<file path="config.mk">
export PLATFORM = ihp-sg13g2
export DESIGN_NAME = dev_bus_xbar_flat
export DESIGN_NICKNAME = d
export VERILOG_FILES = /design/src/rtl/dev_bus_xbar_if.sv /design/src/rtl/dev_bus_xbar.sv /design/src/flat_wrapper.sv
export SDC_FILE = /design/constraint.sdc
export NUM_CORES = 1
export LEC_CHECK = 0
export ABC_AREA = 1
export BUFFER_PORTS_ARGS = -buffer_cell sg13g2_buf_2
export CAP_MARGIN = 25
export CORE_MARGIN = 24
export CORE_UTILIZATION = 30
export DETAILED_ROUTE_END_ITERATION = 7
export PLACE_DENSITY = 0.54
export SYNTH_ARGS = -nofsm -noshare
export SYNTH_HDL_FRONTEND = slang
export SYNTH_SLANG_ARGS = --single-unit
export TNS_END_PERCENT = 50
</file>
<file path="constraint.sdc">
create_clock -name clk -period 1.3 [get_ports clk]
set_clock_uncertainty 0.05 [all_clocks]
set_input_delay 0.26 -clock clk [delete_from_list [all_inputs] [get_ports clk]]
set_output_delay 0.26 -clock clk [all_outputs]
set_load 0.01 [all_outputs]
</file>
<file path="src/rtl/dev_bus_xbar_if.sv">
// Host- and device-side signal bundle for dev_bus_xbar.
// The crossbar takes the slave modport; the surrounding hosts and devices take master.
interface dev_bus_xbar_if #(
  parameter int unsigned XLEN     = 32,
  parameter int unsigned NR_HOSTS = 2,
  parameter int unsigned NR_DEVS  = 3
);
  // Host side
  logic [NR_HOSTS-1:0]          host_req_i;
  logic [NR_HOSTS*XLEN-1:0]     host_addr_i;
  logic [NR_HOSTS-1:0]          host_we_i;
  logic [NR_HOSTS*XLEN/8-1:0]   host_be_i;
  logic [NR_HOSTS*XLEN-1:0]     host_wdata_i;
  logic [NR_HOSTS-1:0]          host_gnt_o;
  logic [NR_HOSTS-1:0]          host_rvalid_o;
  logic [NR_HOSTS-1:0]          host_err_o;
  logic [XLEN-1:0]              host_rdata_o;
  // Device side
  logic [NR_DEVS-1:0]           dev_req_o;
  logic [XLEN-1:0]              dev_addr_o;
  logic [XLEN-1:0]              dev_wdata_o;
  logic                         dev_we_o;
  logic [XLEN/8-1:0]            dev_be_o;
  logic [NR_DEVS-1:0]           dev_rvalid_i;
  logic [NR_DEVS*XLEN-1:0]      dev_rdata_i;

  modport slave (
    input  host_req_i, host_addr_i, host_we_i, host_be_i, host_wdata_i,
    output host_gnt_o, host_rvalid_o, host_err_o, host_rdata_o,
    output dev_req_o, dev_addr_o, dev_wdata_o, dev_we_o, dev_be_o,
    input  dev_rvalid_i, dev_rdata_i
  );

  modport master (
    output host_req_i, host_addr_i, host_we_i, host_be_i, host_wdata_i,
    input  host_gnt_o, host_rvalid_o, host_err_o, host_rdata_o,
    input  dev_req_o, dev_addr_o, dev_wdata_o, dev_we_o, dev_be_o,
    output dev_rvalid_i, dev_rdata_i
  );
endinterface

</file>
<file path="src/rtl/dev_bus_xbar.sv">
// Device-bus interconnect: round-robin arbitration over NR_HOSTS requesters,
// address decode onto NR_DEVS devices, one outstanding transaction, and
// error completion for decode misses and device timeouts.
module dev_bus_xbar #(
  parameter int unsigned               XLEN     = 32,
  parameter int unsigned               NR_HOSTS = 2,
  parameter int unsigned               NR_DEVS  = 3,
  parameter logic [NR_DEVS*XLEN-1:0]   DEV_BASE = {32'hCD000000, 32'hC2000000, 32'hC0000000},
  parameter logic [NR_DEVS*XLEN-1:0]   DEV_MASK = {3{32'hFF000000}},
  parameter int unsigned               TIMEOUT  = 255
) (
  input logic             clk,
  input logic             rst_ni,
  dev_bus_xbar_if.slave   bus
);

  localparam int unsigned HW = (NR_HOSTS > 1) ? $clog2(NR_HOSTS) : 1;
  localparam int unsigned DW = (NR_DEVS > 1) ? $clog2(NR_DEVS) : 1;
  localparam int unsigned BW = XLEN / 8;
  localparam logic [HW-1:0] LastInit   = HW'(NR_HOSTS - 1);
  localparam logic [7:0]    TimeoutCnt = 8'(TIMEOUT);

  typedef enum logic [1:0] {StIdle, StIssue, StWait, StResp} state_e;

  state_e                state_q;
  logic [HW-1:0]         last_q, host_q;
  logic [DW-1:0]         dev_q;
  logic                  hit_q;
  logic [7:0]            cnt_q;
  logic [NR_HOSTS-1:0]   gnt_q, rvalid_q, err_q;
  logic [XLEN-1:0]       rdata_q, addr_q, wdata_q;
  logic [NR_DEVS-1:0]    dev_req_q;
  logic                  we_q;
  logic [BW-1:0]         be_q;

  logic                  any_req;
  logic [HW-1:0]         win, cand;
  int unsigned           idx;
  logic [XLEN-1:0]       win_addr;
  logic                  hit;
  logic [DW-1:0]         dec;

  // Round-robin pick: first requester after last_q, wrapping modulo NR_HOSTS.
  always_comb begin
    any_req = 1'b0;
    win     = '0;
    idx     = 0;
    cand    = '0;
    for (int unsigned i = 0; i < NR_HOSTS; i++) begin
      idx  = (32'(last_q) + 1 + i) % NR_HOSTS;
      cand = HW'(idx);
      if (!any_req && bus.host_req_i[cand]) begin
        any_req = 1'b1;
        win     = cand;
      end
    end
  end

  // Decode the winner's address; scanning downwards leaves the lowest match.
  always_comb begin
    win_addr = bus.host_addr_i[win*XLEN +: XLEN];
    hit      = 1'b0;
    dec      = '0;
    for (int d = int'(NR_DEVS) - 1; d >= 0; d--) begin
      if ((win_addr & DEV_MASK[d*XLEN +: XLEN]) == DEV_BASE[d*XLEN +: XLEN]) begin
        hit = 1'b1;
        dec = DW'(d);
      end
    end
  end

  // Transaction FSM; gnt/dev_req/rvalid are single-cycle registered pulses.
  always_ff @(posedge clk or negedge rst_ni) begin
    if (!rst_ni) begin
      state_q   <= StIdle;
      last_q    <= LastInit;
      host_q    <= '0;
      dev_q     <= '0;
      hit_q     <= 1'b0;
      cnt_q     <= '0;
      gnt_q     <= '0;
      rvalid_q  <= '0;
      err_q     <= '0;
      rdata_q   <= '0;
      addr_q    <= '0;
      wdata_q   <= '0;
      we_q      <= 1'b0;
      be_q      <= '0;
      dev_req_q <= '0;
    end else begin
      gnt_q     <= '0;
      dev_req_q <= '0;
      rvalid_q  <= '0;
      err_q     <= '0;
      unique case (state_q)
        StIdle: begin
          if (any_req) begin
            host_q     <= win;
            addr_q     <= win_addr;
            we_q       <= bus.host_we_i[win];
            be_q       <= bus.host_be_i[win*BW +: BW];
            wdata_q    <= bus.host_wdata_i[win*XLEN +: XLEN];
            hit_q      <= hit;
            dev_q      <= dec;
            gnt_q[win] <= 1'b1;
            if (hit) dev_req_q[dec] <= 1'b1;
            state_q    <= StIssue;
          end
        end
        StIssue: begin
          last_q <= host_q;
          if (hit_q) begin
            cnt_q   <= '0;
            state_q <= StWait;
          end else begin
            rdata_q          <= '0;
            rvalid_q[host_q] <= 1'b1;
            err_q[host_q]    <= 1'b1;
            state_q          <= StResp;
          end
        end
        StWait: begin
          cnt_q <= cnt_q + 8'd1;
          // A completion on the timeout cycle takes priority over the timeout.
          if (bus.dev_rvalid_i[dev_q]) begin
            rdata_q          <= bus.dev_rdata_i[dev_q*XLEN +: XLEN];
            rvalid_q[host_q] <= 1'b1;
            state_q          <= StResp;
          end else if (cnt_q + 8'd1 == TimeoutCnt) begin
            rdata_q          <= '0;
            rvalid_q[host_q] <= 1'b1;
            err_q[host_q]    <= 1'b1;
            state_q          <= StResp;
          end
        end
        StResp: state_q <= StIdle;
        default: state_q <= StIdle;
      endcase
    end
  end

  assign bus.host_gnt_o    = gnt_q;
  assign bus.host_rvalid_o = rvalid_q;
  assign bus.host_err_o    = err_q;
  assign bus.host_rdata_o  = rdata_q;
  assign bus.dev_req_o     = dev_req_q;
  assign bus.dev_addr_o    = addr_q;
  assign bus.dev_wdata_o   = wdata_q;
  assign bus.dev_we_o      = we_q;
  assign bus.dev_be_o      = be_q;

endmodule
</file>
<file path="src/flat_wrapper.sv">
// flat-port wrapper written by rule: the top's interface ports become plain ports
module dev_bus_xbar_flat 
#(
  parameter int unsigned               XLEN     = 32,
  parameter int unsigned               NR_HOSTS = 2,
  parameter int unsigned               NR_DEVS  = 3,
  parameter logic [NR_DEVS*XLEN-1:0]   DEV_BASE = {32'hCD000000, 32'hC2000000, 32'hC0000000},
  parameter logic [NR_DEVS*XLEN-1:0]   DEV_MASK = {3{32'hFF000000}},
  parameter int unsigned               TIMEOUT  = 255
)
  (clk, rst_ni, bus_host_req_i, bus_host_addr_i, bus_host_we_i, bus_host_be_i, bus_host_wdata_i, bus_host_gnt_o, bus_host_rvalid_o, bus_host_err_o, bus_host_rdata_o, bus_dev_req_o, bus_dev_addr_o, bus_dev_wdata_o, bus_dev_we_o, bus_dev_be_o, bus_dev_rvalid_i, bus_dev_rdata_i);
  dev_bus_xbar_if #(.XLEN(XLEN), .NR_HOSTS(NR_HOSTS), .NR_DEVS(NR_DEVS)) bus_i ();
  input logic clk;
  input logic rst_ni;
  input wire logic [$bits(bus_i.host_req_i)-1:0] bus_host_req_i;
  input wire logic [$bits(bus_i.host_addr_i)-1:0] bus_host_addr_i;
  input wire logic [$bits(bus_i.host_we_i)-1:0] bus_host_we_i;
  input wire logic [$bits(bus_i.host_be_i)-1:0] bus_host_be_i;
  input wire logic [$bits(bus_i.host_wdata_i)-1:0] bus_host_wdata_i;
  output wire logic [$bits(bus_i.host_gnt_o)-1:0] bus_host_gnt_o;
  output wire logic [$bits(bus_i.host_rvalid_o)-1:0] bus_host_rvalid_o;
  output wire logic [$bits(bus_i.host_err_o)-1:0] bus_host_err_o;
  output wire logic [$bits(bus_i.host_rdata_o)-1:0] bus_host_rdata_o;
  output wire logic [$bits(bus_i.dev_req_o)-1:0] bus_dev_req_o;
  output wire logic [$bits(bus_i.dev_addr_o)-1:0] bus_dev_addr_o;
  output wire logic [$bits(bus_i.dev_wdata_o)-1:0] bus_dev_wdata_o;
  output wire logic [$bits(bus_i.dev_we_o)-1:0] bus_dev_we_o;
  output wire logic [$bits(bus_i.dev_be_o)-1:0] bus_dev_be_o;
  input wire logic [$bits(bus_i.dev_rvalid_i)-1:0] bus_dev_rvalid_i;
  input wire logic [$bits(bus_i.dev_rdata_i)-1:0] bus_dev_rdata_i;
  assign bus_i.host_req_i = bus_host_req_i;
  assign bus_i.host_addr_i = bus_host_addr_i;
  assign bus_i.host_we_i = bus_host_we_i;
  assign bus_i.host_be_i = bus_host_be_i;
  assign bus_i.host_wdata_i = bus_host_wdata_i;
  assign bus_host_gnt_o = bus_i.host_gnt_o;
  assign bus_host_rvalid_o = bus_i.host_rvalid_o;
  assign bus_host_err_o = bus_i.host_err_o;
  assign bus_host_rdata_o = bus_i.host_rdata_o;
  assign bus_dev_req_o = bus_i.dev_req_o;
  assign bus_dev_addr_o = bus_i.dev_addr_o;
  assign bus_dev_wdata_o = bus_i.dev_wdata_o;
  assign bus_dev_we_o = bus_i.dev_we_o;
  assign bus_dev_be_o = bus_i.dev_be_o;
  assign bus_i.dev_rvalid_i = bus_dev_rvalid_i;
  assign bus_i.dev_rdata_i = bus_dev_rdata_i;
  dev_bus_xbar #(.XLEN(XLEN), .NR_HOSTS(NR_HOSTS), .NR_DEVS(NR_DEVS), .DEV_BASE(DEV_BASE), .DEV_MASK(DEV_MASK), .TIMEOUT(TIMEOUT)) u_core (.clk(clk), .rst_ni(rst_ni), .bus(bus_i));
endmodule
</file>
<file path="ihp-sg13g2_excerpts/config.mk">
# From ihp-sg13g2/config.mk (excerpt)
# The design's config.mk overrides what is set with ?=.
export DONT_USE_CELLS += \
sg13g2_lgcp_1 \
sg13g2_sighold \
sg13g2_slgcp_1 \
sg13g2_dfrbp_2
export IO_PLACER_V ?= Metal2
export IO_PLACER_H ?= Metal3
export MIN_ROUTING_LAYER    ?= Metal2
export MAX_ROUTING_LAYER    ?= Metal5
</file>
<file path="ihp-sg13g2_excerpts/tech.lef">
# From ihp-sg13g2/lef/sg13g2_tech.lef (excerpt)
LAYER Metal2
  TYPE ROUTING ;
  DIRECTION VERTICAL ;
  PITCH 0.48 ;
  WIDTH 0.20 ;
END Metal2
LAYER Metal3
  TYPE ROUTING ;
  DIRECTION HORIZONTAL ;
  PITCH 0.42 ;
  WIDTH 0.20 ;
END Metal3
LAYER Metal4
  TYPE ROUTING ;
  DIRECTION VERTICAL ;
  PITCH 0.48 ;
  WIDTH 0.20 ;
END Metal4
LAYER Metal5
  TYPE ROUTING ;
  DIRECTION HORIZONTAL ;
  PITCH 0.42 ;
  WIDTH 0.20 ;
END Metal5
# From ihp-sg13g2/lef/sg13g2_stdcell.lef (excerpt)
SITE CoreSite
  CLASS CORE ;
  SIZE 0.48 BY 3.78 ;
END CoreSite
</file>
<file path="ihp-sg13g2_excerpts/setRC.tcl">
# From ihp-sg13g2/setRC.tcl (excerpt)
# Resistance in kohm and capacitance in pF, per um of wire. Final timing uses extracted values instead.
set_layer_rc -layer Metal2 -resistance 2.53519E-03 -capacitance 1.69121E-04
set_layer_rc -layer Metal3 -resistance 1.54329E-03 -capacitance 1.82832E-04
set_layer_rc -layer Metal4 -resistance 6.31424E-04 -capacitance 1.66454E-04
set_layer_rc -layer Metal5 -resistance 6.84051E-04 -capacitance 8.57431E-05
set_wire_rc -signal -resistance 2.07259E-03 -capacitance 1.73072E-04
set_wire_rc -clock -resistance 2.48603E-03 -capacitance 1.44812E-04
</file>
<file path="ihp-sg13g2_excerpts/cells.lib">
/* Parts of the Liberty data used for synthesis and timing (excerpt, values as in the source).
   Cells: for some kinds of gate, the type with the most instances after synthesis. Some cells of
   the worst setup path after synthesis are included. Some of that path's arcs have their delay
   table, with only the index points near the path's slews and loads. Of an arc's conditions, only
   those that set its delay on the path are kept. Everything else is left out. */
/* ihp-sg13g2/lib/sg13g2_stdcell_typ_1p20V_25C.lib */
library (sg13g2_stdcell_typ_1p20V_25C) {
  delay_model : table_lookup;
  capacitive_load_unit (1,pf);
  leakage_power_unit : "1pW";
  time_unit : "1ns";
  voltage_unit : "1V";
  input_threshold_pct_fall : 50;
  input_threshold_pct_rise : 50;
  nom_temperature : 25;
  nom_voltage : 1.2;
  output_threshold_pct_fall : 50;
  output_threshold_pct_rise : 50;
  slew_lower_threshold_pct_fall : 20;
  slew_lower_threshold_pct_rise : 20;
  slew_upper_threshold_pct_fall : 80;
  slew_upper_threshold_pct_rise : 80;
  operating_conditions (sg13g2_stdcell_typ_1p20V_25C) {
    process : 1;
    temperature : 25;
    voltage : 1.2;
  }
  lu_table_template (TIMING_DELAY_7x7ds1) {
    variable_1 : input_net_transition;
    variable_2 : total_output_net_capacitance;
  }
  cell (sg13g2_a22oi_1) {
    area : 10.8486;
    pin (Y) {
      direction : "output";
      function : "!((A1*A2)+(B1*B2))";
      max_capacitance : 0.3;
      timing () {
        related_pin : "B2";
        timing_sense : negative_unate;
        timing_type : combinational;
        when : "(A1 * !A2)";
        cell_fall (TIMING_DELAY_7x7ds1) {
          index_1 ("0.0186, 0.0966, 0.174");
          index_2 ("0.001, 0.0234, 0.039");
          values ( \
            "0.0346027, 0.128508, 0.192537", \
            "0.0598503, 0.170419, 0.23514", \
            "0.0741788, 0.206527, 0.275347" \
          );
        }
      }
    }
    pin (A1) {
      direction : "input";
      capacitance : 0.00310361;
      rise_capacitance : 0.00308057;
      fall_capacitance : 0.00312665;
    }
    pin (A2) {
      direction : "input";
      capacitance : 0.00309569;
      rise_capacitance : 0.00314706;
      fall_capacitance : 0.00304433;
    }
    pin (B1) {
      direction : "input";
      capacitance : 0.00303787;
      rise_capacitance : 0.00317505;
      fall_capacitance : 0.0029007;
    }
    pin (B2) {
      direction : "input";
      capacitance : 0.00301539;
      rise_capacitance : 0.00307879;
      fall_capacitance : 0.002952;
    }
  }
  cell (sg13g2_buf_8) {
    area : 23.5872;
    pin (X) {
      direction : "output";
      function : "A";
      max_capacitance : 2.4;
      timing () {
        related_pin : "A";
        timing_sense : positive_unate;
        timing_type : combinational;
        cell_rise (TIMING_DELAY_7x7ds1) {
          index_1 ("0.0186, 0.0966");
          index_2 ("0.001, 0.1872, 0.312");
          values ( \
            "0.0558704, 0.128711, 0.172578", \
            "0.0936785, 0.167695, 0.211413" \
          );
        }
      }
    }
    pin (A) {
      direction : "input";
      capacitance : 0.00856578;
      rise_capacitance : 0.00870885;
      fall_capacitance : 0.00842272;
    }
  }
  cell (sg13g2_dfrbpq_1) {
    area : 48.9888;
    cell_leakage_power : 510.516;
    pin (Q) {
      direction : "output";
      function : "IQ";
      max_capacitance : 0.3;
    }
    pin (CLK) {
      direction : "input";
      capacitance : 0.00276968;
      rise_capacitance : 0.00296935;
      fall_capacitance : 0.00253673;
    }
    pin (D) {
      direction : "input";
      capacitance : 0.00141962;
      rise_capacitance : 0.00140953;
      fall_capacitance : 0.00142972;
    }
    pin (RESET_B) {
      direction : "input";
      capacitance : 0.00508666;
      rise_capacitance : 0.00509659;
      fall_capacitance : 0.00507838;
    }
    ff (IQ,IQN) {
      clear : "RESET_B'";
      clocked_on : "CLK";
      next_state : "D";
    }
  }
  cell (sg13g2_inv_1) {
    area : 5.4432;
    cell_leakage_power : 63.0032;
    pin (Y) {
      direction : "output";
      function : "!(A)";
      max_capacitance : 0.3;
    }
    pin (A) {
      direction : "input";
      capacitance : 0.00286745;
      rise_capacitance : 0.0029192;
      fall_capacitance : 0.00281571;
    }
  }
  cell (sg13g2_inv_2) {
    area : 7.2576;
    pin (Y) {
      direction : "output";
      function : "!(A)";
      max_capacitance : 0.6;
      timing () {
        related_pin : "A";
        timing_sense : negative_unate;
        timing_type : combinational;
        cell_fall (TIMING_DELAY_7x7ds1) {
          index_1 ("0.0966, 0.174, 0.3294");
          index_2 ("0.001, 0.0468");
          values ( \
            "0.0342181, 0.117249", \
            "0.0429622, 0.15119", \
            "0.0539328, 0.201876" \
          );
        }
      }
    }
    pin (A) {
      direction : "input";
      capacitance : 0.00567488;
      rise_capacitance : 0.0057764;
      fall_capacitance : 0.00557335;
    }
  }
  cell (sg13g2_nand2_1) {
    area : 7.2576;
    cell_leakage_power : 81.2456;
    pin (Y) {
      direction : "output";
      function : "!(A*B)";
      max_capacitance : 0.3;
    }
    pin (A) {
      direction : "input";
      capacitance : 0.00288593;
      rise_capacitance : 0.00292764;
      fall_capacitance : 0.00284422;
    }
    pin (B) {
      direction : "input";
      capacitance : 0.00297812;
      rise_capacitance : 0.00309603;
      fall_capacitance : 0.0028602;
    }
  }
  cell (sg13g2_nor2_1) {
    area : 7.2576;
    pin (Y) {
      direction : "output";
      function : "!(A+B)";
      max_capacitance : 0.3;
      timing () {
        related_pin : "A";
        timing_sense : negative_unate;
        timing_type : combinational;
        cell_fall (TIMING_DELAY_7x7ds1) {
          index_1 ("0.0186, 0.0966, 0.174");
          index_2 ("0.001, 0.0234, 0.039");
          values ( \
            "0.025147, 0.0766595, 0.111257", \
            "0.0514367, 0.123247, 0.160424", \
            "0.0665129, 0.158645, 0.202051" \
          );
        }
      }
      timing () {
        related_pin : "B";
        timing_sense : negative_unate;
        timing_type : combinational;
        cell_rise (TIMING_DELAY_7x7ds1) {
          index_1 ("0.0186, 0.0966, 0.174");
          index_2 ("0.001, 0.0234");
          values ( \
            "0.0354437, 0.167884", \
            "0.0583183, 0.203188", \
            "0.0706742, 0.236449" \
          );
        }
      }
    }
    pin (A) {
      direction : "input";
      capacitance : 0.00304068;
      rise_capacitance : 0.00301218;
      fall_capacitance : 0.00306918;
    }
    pin (B) {
      direction : "input";
      capacitance : 0.00291906;
      rise_capacitance : 0.00299277;
      fall_capacitance : 0.00284534;
    }
  }
  cell (sg13g2_nor3_2) {
    area : 16.3296;
    pin (Y) {
      direction : "output";
      function : "!(A+B+C)";
      max_capacitance : 0.6;
      timing () {
        related_pin : "C";
        timing_sense : negative_unate;
        timing_type : combinational;
        cell_rise (TIMING_DELAY_7x7ds1) {
          index_1 ("0.0186, 0.0966");
          index_2 ("0.001, 0.0468");
          values ( \
            "0.0462979, 0.253526", \
            "0.0695274, 0.282839" \
          );
        }
      }
    }
    pin (A) {
      direction : "input";
      capacitance : 0.00575969;
      rise_capacitance : 0.00569391;
      fall_capacitance : 0.00582547;
    }
    pin (B) {
      direction : "input";
      capacitance : 0.0057518;
      rise_capacitance : 0.00575015;
      fall_capacitance : 0.00575344;
    }
    pin (C) {
      direction : "input";
      capacitance : 0.00557185;
      rise_capacitance : 0.00574315;
      fall_capacitance : 0.00540054;
    }
  }
  cell (sg13g2_o21ai_1) {
    area : 9.072;
    cell_leakage_power : 126.64;
    pin (Y) {
      direction : "output";
      function : "!((A1+A2)*B1)";
      max_capacitance : 0.3;
      timing () {
        related_pin : "B1";
        timing_sense : negative_unate;
        timing_type : combinational;
        when : "(!A1 * A2)";
        cell_rise (TIMING_DELAY_7x7ds1) {
          index_1 ("0.0186, 0.0966");
          index_2 ("0.001, 0.0234");
          values ( \
            "0.0262113, 0.103863", \
            "0.049992, 0.147256" \
          );
        }
      }
    }
    pin (A1) {
      direction : "input";
      capacitance : 0.00337155;
      rise_capacitance : 0.00346418;
      fall_capacitance : 0.00327892;
    }
    pin (A2) {
      direction : "input";
      capacitance : 0.0033406;
      rise_capacitance : 0.00352754;
      fall_capacitance : 0.00315366;
    }
    pin (B1) {
      direction : "input";
      capacitance : 0.00320963;
      rise_capacitance : 0.00329962;
      fall_capacitance : 0.00311964;
    }
  }
}
</file>
# Word level (Yosys, flattened, before mapping)
# Cells that the tools add are included.
word_totals:
  ff_bits: 125
  elab_cells: 99
  out_inout_bits: 110
classes:
  n_lt_le_gt_ge: 9
  eq_ne: 11
  addsub: 3
  shifts: 4
  reduce_logical: 11
  muxes: 46
op_table:
  columns: ["op", "n"]
  rows:
  - ["64-bit by 7-bit indexed part select with 32-bit output", 2]
  - ["32-bit 2-to-1 mux", 3]
  - ["96-bit by 8-bit indexed part select with 32-bit output", 1]
  - ["32-bit case mux with 2 select lines", 1]
  - ["8-bit equality test (second input constant)", 4]
  - ["2-bit 2-to-1 mux", 12]
  - ["1-bit 2-to-1 mux", 18]
  - ["8-bit case mux with 2 select lines", 1]
  - ["3-bit 2-to-1 mux", 3]
  - ["8-bit by 1-bit adder with 8-bit output (second input constant)", 1]
  - ["1-bit by 2-bit less-than comparator with 1-bit output (second input constant)", 4]
  - ["8-bit 2-to-1 mux", 1]
  - ["2-bit case mux with 2 select lines", 2]
  - ["2-bit case mux with 4 select lines", 1]
  - ["8-bit by 4-bit indexed part select with 4-bit output", 1]
  - ["2-bit by 3-bit less-than comparator with 1-bit output (second input constant)", 2]
  - ["2-bit AND reduction", 3]
  - ["2-bit equality test (second input constant)", 2]
  - ["1-bit logical AND", 4]
  - ["2-bit by 1-bit inequality test with 1-bit output (second input constant)", 2]
  - ["3-bit by 1-bit inequality test with 1-bit output (second input constant)", 1]
  - ["3-bit AND reduction", 1]
  - ["1-bit adder (second input constant)", 2]
  - ["1-bit binary-select mux with 2-bit select", 1]
  - ["9 further kinds", 11]

# Logic depth before layout (Yosys ltp)
logic_depth:
  depth_word: 19
  mapped_depth: 12

# Worst setup path before layout
# Ideal clock, no wire load.
synth_path:
  path_kind: "input-to-reg"
  from: "input bus_host_req_i[1]"
  to: "register u_core.addr_q[12], in the netlist u_core.bus.dev_addr_o[12]"
  cell_stages: 9
  arrival_ns: 0.951
  slack_ns: 0.172
  n_path_buf: 3
  t_required_ns: 1.123
  cell_sequence: "buf_8 -> nor2_1 -> nor3_2 -> inv_2 -> nor2_1 -> buf_4 -> buf_4 -> a22oi_1 -> o21ai_1"
synth_between:
  elab_chain_len: 7
synth_lines:
  columns: ["element", "line_no", "rtl"]
  rows:
  - ["from (decl)", "flat_wrapper.sv:15", "input wire logic [$bits(bus_i.host_req_i)-1:0] bus_host_req_i;"]
  - ["1-bit 2-to-1 mux (not written as such) (2 in series)", "dev_bus_xbar.sv:52", "if (!any_req && bus.host_req_i[cand]) begin"]
  - ["1-bit 2-to-1 mux", "dev_bus_xbar.sv:52", null]
  - ["1-bit logical NOT", "dev_bus_xbar.sv:52", null]
  - ["1-bit logical AND", "dev_bus_xbar.sv:52", null]
  - ["1-bit 2-to-1 mux", "dev_bus_xbar.sv:52", null]
  - ["64-bit by 7-bit indexed part select with 32-bit output or 2-bit AND reduction (tied branches)", null, null]
  - ["to (signal assigned)", "dev_bus_xbar.sv:99", "addr_q <= win_addr;"]
  - ["to (decl)", "dev_bus_xbar.sv:31", "logic [XLEN-1:0] rdata_q, addr_q, wdata_q;"]
# Parallel ways exist; a longest one is shown, timed or not. The select of a mux whose other input is x is not followed.
# A chain may end at the register's enable or synchronous reset.

# Worst setup path in the final report
layout_path:
  from: "register u_core.last_q"
  to: "register u_core.dev_q[0]"
layout_between:
  elab_chain_len: 11
layout_lines:
  columns: ["element", "line_no", "rtl"]
  rows:
  - ["from (decl)", "dev_bus_xbar.sv:26", "logic [HW-1:0] last_q, host_q;"]
  - ["from (signal assigned)", "dev_bus_xbar.sv:76", "last_q <= LastInit;"]
  - ["from (signal assigned)", "dev_bus_xbar.sv:111", "last_q <= host_q;"]
  - ["1-bit adder *", "dev_bus_xbar.sv:50", "idx = (32'(last_q) + 1 + i) % NR_HOSTS;"]
  - ["1-bit 2-to-1 mux (not written as such) (2 in series)", "dev_bus_xbar.sv:52", null]
  - ["1-bit 2-to-1 mux", "dev_bus_xbar.sv:52", null]
  - ["1-bit logical NOT", "dev_bus_xbar.sv:52", null]
  - ["1-bit logical AND", "dev_bus_xbar.sv:52", null]
  - ["1-bit 2-to-1 mux", "dev_bus_xbar.sv:52", null]
  - ["64-bit by 7-bit indexed part select with 32-bit output", "dev_bus_xbar.sv:61", "win_addr = bus.host_addr_i[win*XLEN +: XLEN];"]
  - ["8-bit equality test", "dev_bus_xbar.sv:65", "if ((win_addr & DEV_MASK[d*XLEN +: XLEN]) == DEV_BASE[d*XLEN +: XLEN]) begin"]
  - ["2-bit 2-to-1 mux (2 in series)", "dev_bus_xbar.sv:65", null]
  - ["to (signal assigned)", "dev_bus_xbar.sv:78", "dev_q <= '0;"]
  - ["to (signal assigned)", "dev_bus_xbar.sv:104", "dev_q <= dec;"]
  - ["to (decl)", "dev_bus_xbar.sv:27", "logic [DW-1:0] dev_q;"]
# Every way passes the cells marked *; elsewhere a longest branch is shown, timed or not. The select of a mux whose other input is x is not followed.

# The excerpt's cells in the synthesized netlist
synth_cell_usage:
  columns: ["cell", "n", "total_area_um2"]
  rows:
  - ["nand2_1", 257, 1865.2]
  - ["dfrbpq_1", 125, 6123.6]
  - ["o21ai_1", 88, 798.3]
  - ["inv_1", 58, 315.7]
  - ["nor2_1", 55, 399.2]
  - ["a22oi_1", 40, 433.9]
  - ["buf_8", 7, 165.1]
  - ["inv_2", 4, 29.0]
  - ["nor3_2", 1, 16.3]
  - ["types not in the excerpt (19)", 139, 1322.7]
  - ["total", 774, 11469.1]

# Slew, load and delay along the worst setup path after synthesis
# Ideal clock, no wire load.
synth_launch:
  path_kind: "input-to-reg"
  input_arrival_ns: 0.2600
synth_arcs:
  columns: ["cell", "pins", "edges", "input_transition_ns", "fanout", "load_pF", "cell_delay_ns", "out_arrival_ns"]
  rows:
  - ["buf_8", "A->X", "rise->rise", 0.0000, 9, 0.0277, 0.0573, 0.3173]
  - ["nor2_1", "A->Y", "rise->fall", 0.0264, 2, 0.0076, 0.0436, 0.3608]
  - ["nor3_2", "C->Y", "fall->rise", 0.0354, 5, 0.0193, 0.1344, 0.4953]
  - ["inv_2", "A->Y", "rise->fall", 0.1560, 4, 0.0149, 0.0720, 0.5673]
  - ["nor2_1", "B->Y", "fall->rise", 0.0516, 1, 0.0039, 0.0627, 0.6300]
  - ["buf_4", "A->X", "rise->rise", 0.0566, 10, 0.0331, 0.1176, 0.7476]
  - ["buf_4", "A->X", "rise->rise", 0.0508, 10, 0.0303, 0.1122, 0.8598]
  - ["a22oi_1", "B2->Y", "rise->fall", 0.0480, 1, 0.0031, 0.0536, 0.9134]
  - ["o21ai_1", "B1->Y", "fall->rise", 0.0523, 1, 0.0014, 0.0381, 0.9515]
synth_capture:
  arrival_ns: 0.9515
  t_required_ns: 1.1231
  slack_ns: 0.1716

==> flow_summary_export.csv <==
group,metric,value,unit
worst_setup_path,slowest_stage,"dfrbpq_1",
global_routing,antenna_found_initial,0,
cts,cts_root_buf,"buf_8",
worst_setup_path,crit_type,"reg -> reg",
worst_setup_path,max_stage_delay,190,ps
floorplan,rows,51,
final_layout,fin_nets,1528,
synth,ys_seq_elements,125,
run,drv_cap,0,
status,violations,"max-fanout violations",
worst_setup_path,end_kind,"register",
place,dpl_cell_area,15400,sq um
synth,avgSynthCellArea,14.8,sq um
status,status,"finished, violations left",
worst_setup_path,crit_path_frequent_cell,"nand2_1",
synth,seq_area_frac_synth,53.4,%
drt,drt-total-wl,37200,microns
timing,worstMarginPinSlew,233,ps
timing,drv_fanout,1,
power_and_ir_drop,cellLeakagePower,1390,nW
worst_setup_path,crit_chain,"inv_4, nand2_2, nand2_1, buf_4, nand2_1, nand3_1, nor2_1, nand3_1, buf_4, nand2_1",
timing,tns,0,ps
floorplan,fp.dieW,244,microns
worst_setup_path,start_kind,"register",
cts,clk_path_buf_depth,3,
global_routing,grt_pass1_vias,7148,
final_layout,fin_util,46.1,%
drt,routed-wl-metal3,17700,microns
timing,finalSetupViolations,0,
worst_setup_path,crit_required,1490,ps
cts,cts_inserted_buffers,49,
global_routing,grt_overflow,0,
cts,path_clk_slew,20,ps
global_routing,grt_pass1_wl,52700,microns
drt,drc_errors,0,
hold_path,hp-class,"in -> reg",
timing,rsz0062_at_grt,"no",
drt,ant_nets,0,
cts,cts_max_level,5,
drt,routedWlPerCell,28.9,microns
final_layout,final_cell_mix,"buf_2, nand2_1, dfrbpq_1",
timing,fin_ws,117,ps
drt,metal2_length,19000,microns
floorplan,dieArea,59300,sq um
cts,insertion_delay,360,ps
worst_setup_path,arrival,1380,ps
synth,syn_inst,774,
synth,netlist_area,11500,sq um
timing,max_freq,845,MHz
final_layout,nFillCells,2338,
final_layout,design_area,17400,sq um
place,place_congestion,0.602,
floorplan,nWellTaps,0,
place,pre_cts_ws,-85.0,ps
timing,drv_slew,0,
final_layout,final_common_cell,"buf_2",
global_routing,grt_use_total,8.09,%
drt,num_vias,6726,
drt,wl_metal4,532,microns
worst_setup_path,worstPathMaxFanout,7,
final_layout,multiInputGateArea,4470,sq um
synth,synth_cell_types,28,
synth,synthesis.nets,1015,
synth,yosys_warnings,1,
floorplan,coreArea,37700,sq um
place,dp_hpwl,31100,microns
final_layout,regArea,6120,sq um
drt,dr.pass1.iters,4,
drt,drt-initial-drc-count,324,
floorplan,dieHeight,244,microns
timing,post-route-period-util,91.0,%
final_layout,drive_gt1_share,36.1,%
place,port_buffers,350,
timing,hold_violations,0,
floorplan,initial_core_util,30.5,%
drt,via_per_inst,5.22,
power_and_ir_drop,p_per_area,1020,nW/um^2
timing,post-route-min-period,1180,ps
power_and_ir_drop,irDropWorstVdd,0.0343,V
cts,cts_tree,"built",
global_routing,grt_start_max_net_pins,17,
timing,maxSlewHeadroom,90.7,%
floorplan,ios,351,
final_layout,n_antenna_cell,0,
final_layout,areaGrowthSynthToFinish,51.3,%
cts,numClockSinks,125,
[routing by layer]
layer | share of wire [%] | GRT usage [%] | vias up
Metal5 | 0 | 0 | -
Metal1 | - | - | 3642
Metal3 | 48 | 14.1 | 75
Metal2 | 51 | 18.6 | 3009
Metal4 | 1.4 | 0.0810 | 0
[synth_stat cells]
master,n,area (sq um)
a21o_1,2,25.4
a21oi_1,36,327
a21oi_2,1,14.5
a22oi_1,40,434
and2_1,1,9.07
and3_1,1,12.7
buf_1,21,152
buf_2,11,99.8
buf_4,7,102
buf_8,7,165
dfrbpq_1,125,6120
inv_1,58,316
inv_2,4,29.0
inv_4,1,10.9
mux2_1,2,36.3
nand2_1,257,1870
nand2_2,4,43.5
nand2b_1,6,54.4
nand3_1,33,299
nand3b_1,1,12.7
nand4_1,1,10.9
nor2_1,55,399
nor2_2,4,43.5
nor2b_1,5,45.4
nor3_1,1,9.07
nor3_2,1,16.3
o21ai_1,88,798
xnor2_1,1,14.5
[state kept, by name (all words and copies together) (netlist names), 2 cells and up]
signal and count:
u_core.state_q 2, u_core.dev_q 2, u_core.bus.host_gnt_o 2, u_core.bus.dev_be_o 4, u_core.bus.host_rvalid_o 2, u_core.bus.host_err_o 2
u_core.bus.host_rdata_o 32, u_core.cnt_q 8, u_core.bus.dev_wdata_o 32, u_core.bus.dev_addr_o 32, u_core.bus.dev_req_o 3
[through the flow]
stage          std cells  hold WS [ps]  total power (W)
2_1_floorplan        774           205           0.0102
3_3_place_gp        1205           224           0.0126
3_5_place_dp        1205           229           0.0127
4_1_cts             1266         0.470           0.0178
5_1_grt             1288        -0.155           0.0187
6_report            1288          26.5           0.0178
[area by class of cell]
type | instances | area share (%)
inverters | 63 | 2.05
flip-flops and latches | 125 | 35.3
repair buffers | 508 | 28.2
multi-input cells | 540 | 25.8
clock buffers | 49 | 8.66
clock inverters | 3 | 0.0941
[power breakdown]
part           total (W)  switching (W)  internal, W
sequential       0.00804       0.000525      0.00751
combinational    0.00467        0.00251      0.00215
clock            0.00508        0.00144      0.00365
total             0.0178        0.00448       0.0133
[cells by family (layout without fill, tap and decap cells)]
group / count (synthesis) / in the layout / share of synthesized area [%]
buf+inv: 109 / 623 / 7.63
compound gates: 167 / 167 / 13.9
simple gates: 370 / 370 / 24.6
flops: 125 / 125 / 53.4
mux: 2 / 2 / 0.316
xor+xnor: 1 / 1 / 0.127
[critical path, delay by kind of cell (launching register included)]
family	cells	cell delay, ps
buffers and inverters	3	270
DFF	1	190
and+or+nand+nor	7	550
[path summary, 6_finish.rpt]
path,start,end,slack [ps],depth (start not counted)
worst max-delay path,u_core.last_q,u_core.dev_q[0],120,10
min in group asynchronous,rst_ni,u_core.bus.host_rdata_o[22],120,1
max in group asynchronous,rst_ni,u_core.bus.dev_wdata_o[18],670,3
worst min-delay path,bus_host_wdata_i[37],u_core.bus.dev_wdata_o[5],30,3
worst min register to register,u_core.bus.host_rdata_o[9],u_core.bus.host_rdata_o[9],230,2
worst max register to register,u_core.last_q,u_core.dev_q[0],120,10
[repair_timing]
action	CTS	global route
hold buffers	9	17
endpoints found under the setup margin	0	30
gates resized for setup	0	2
endpoints found under the hold margin	9	16
setup buffers	0	5
No activity file was read; power rests on OpenSTA's default activity.
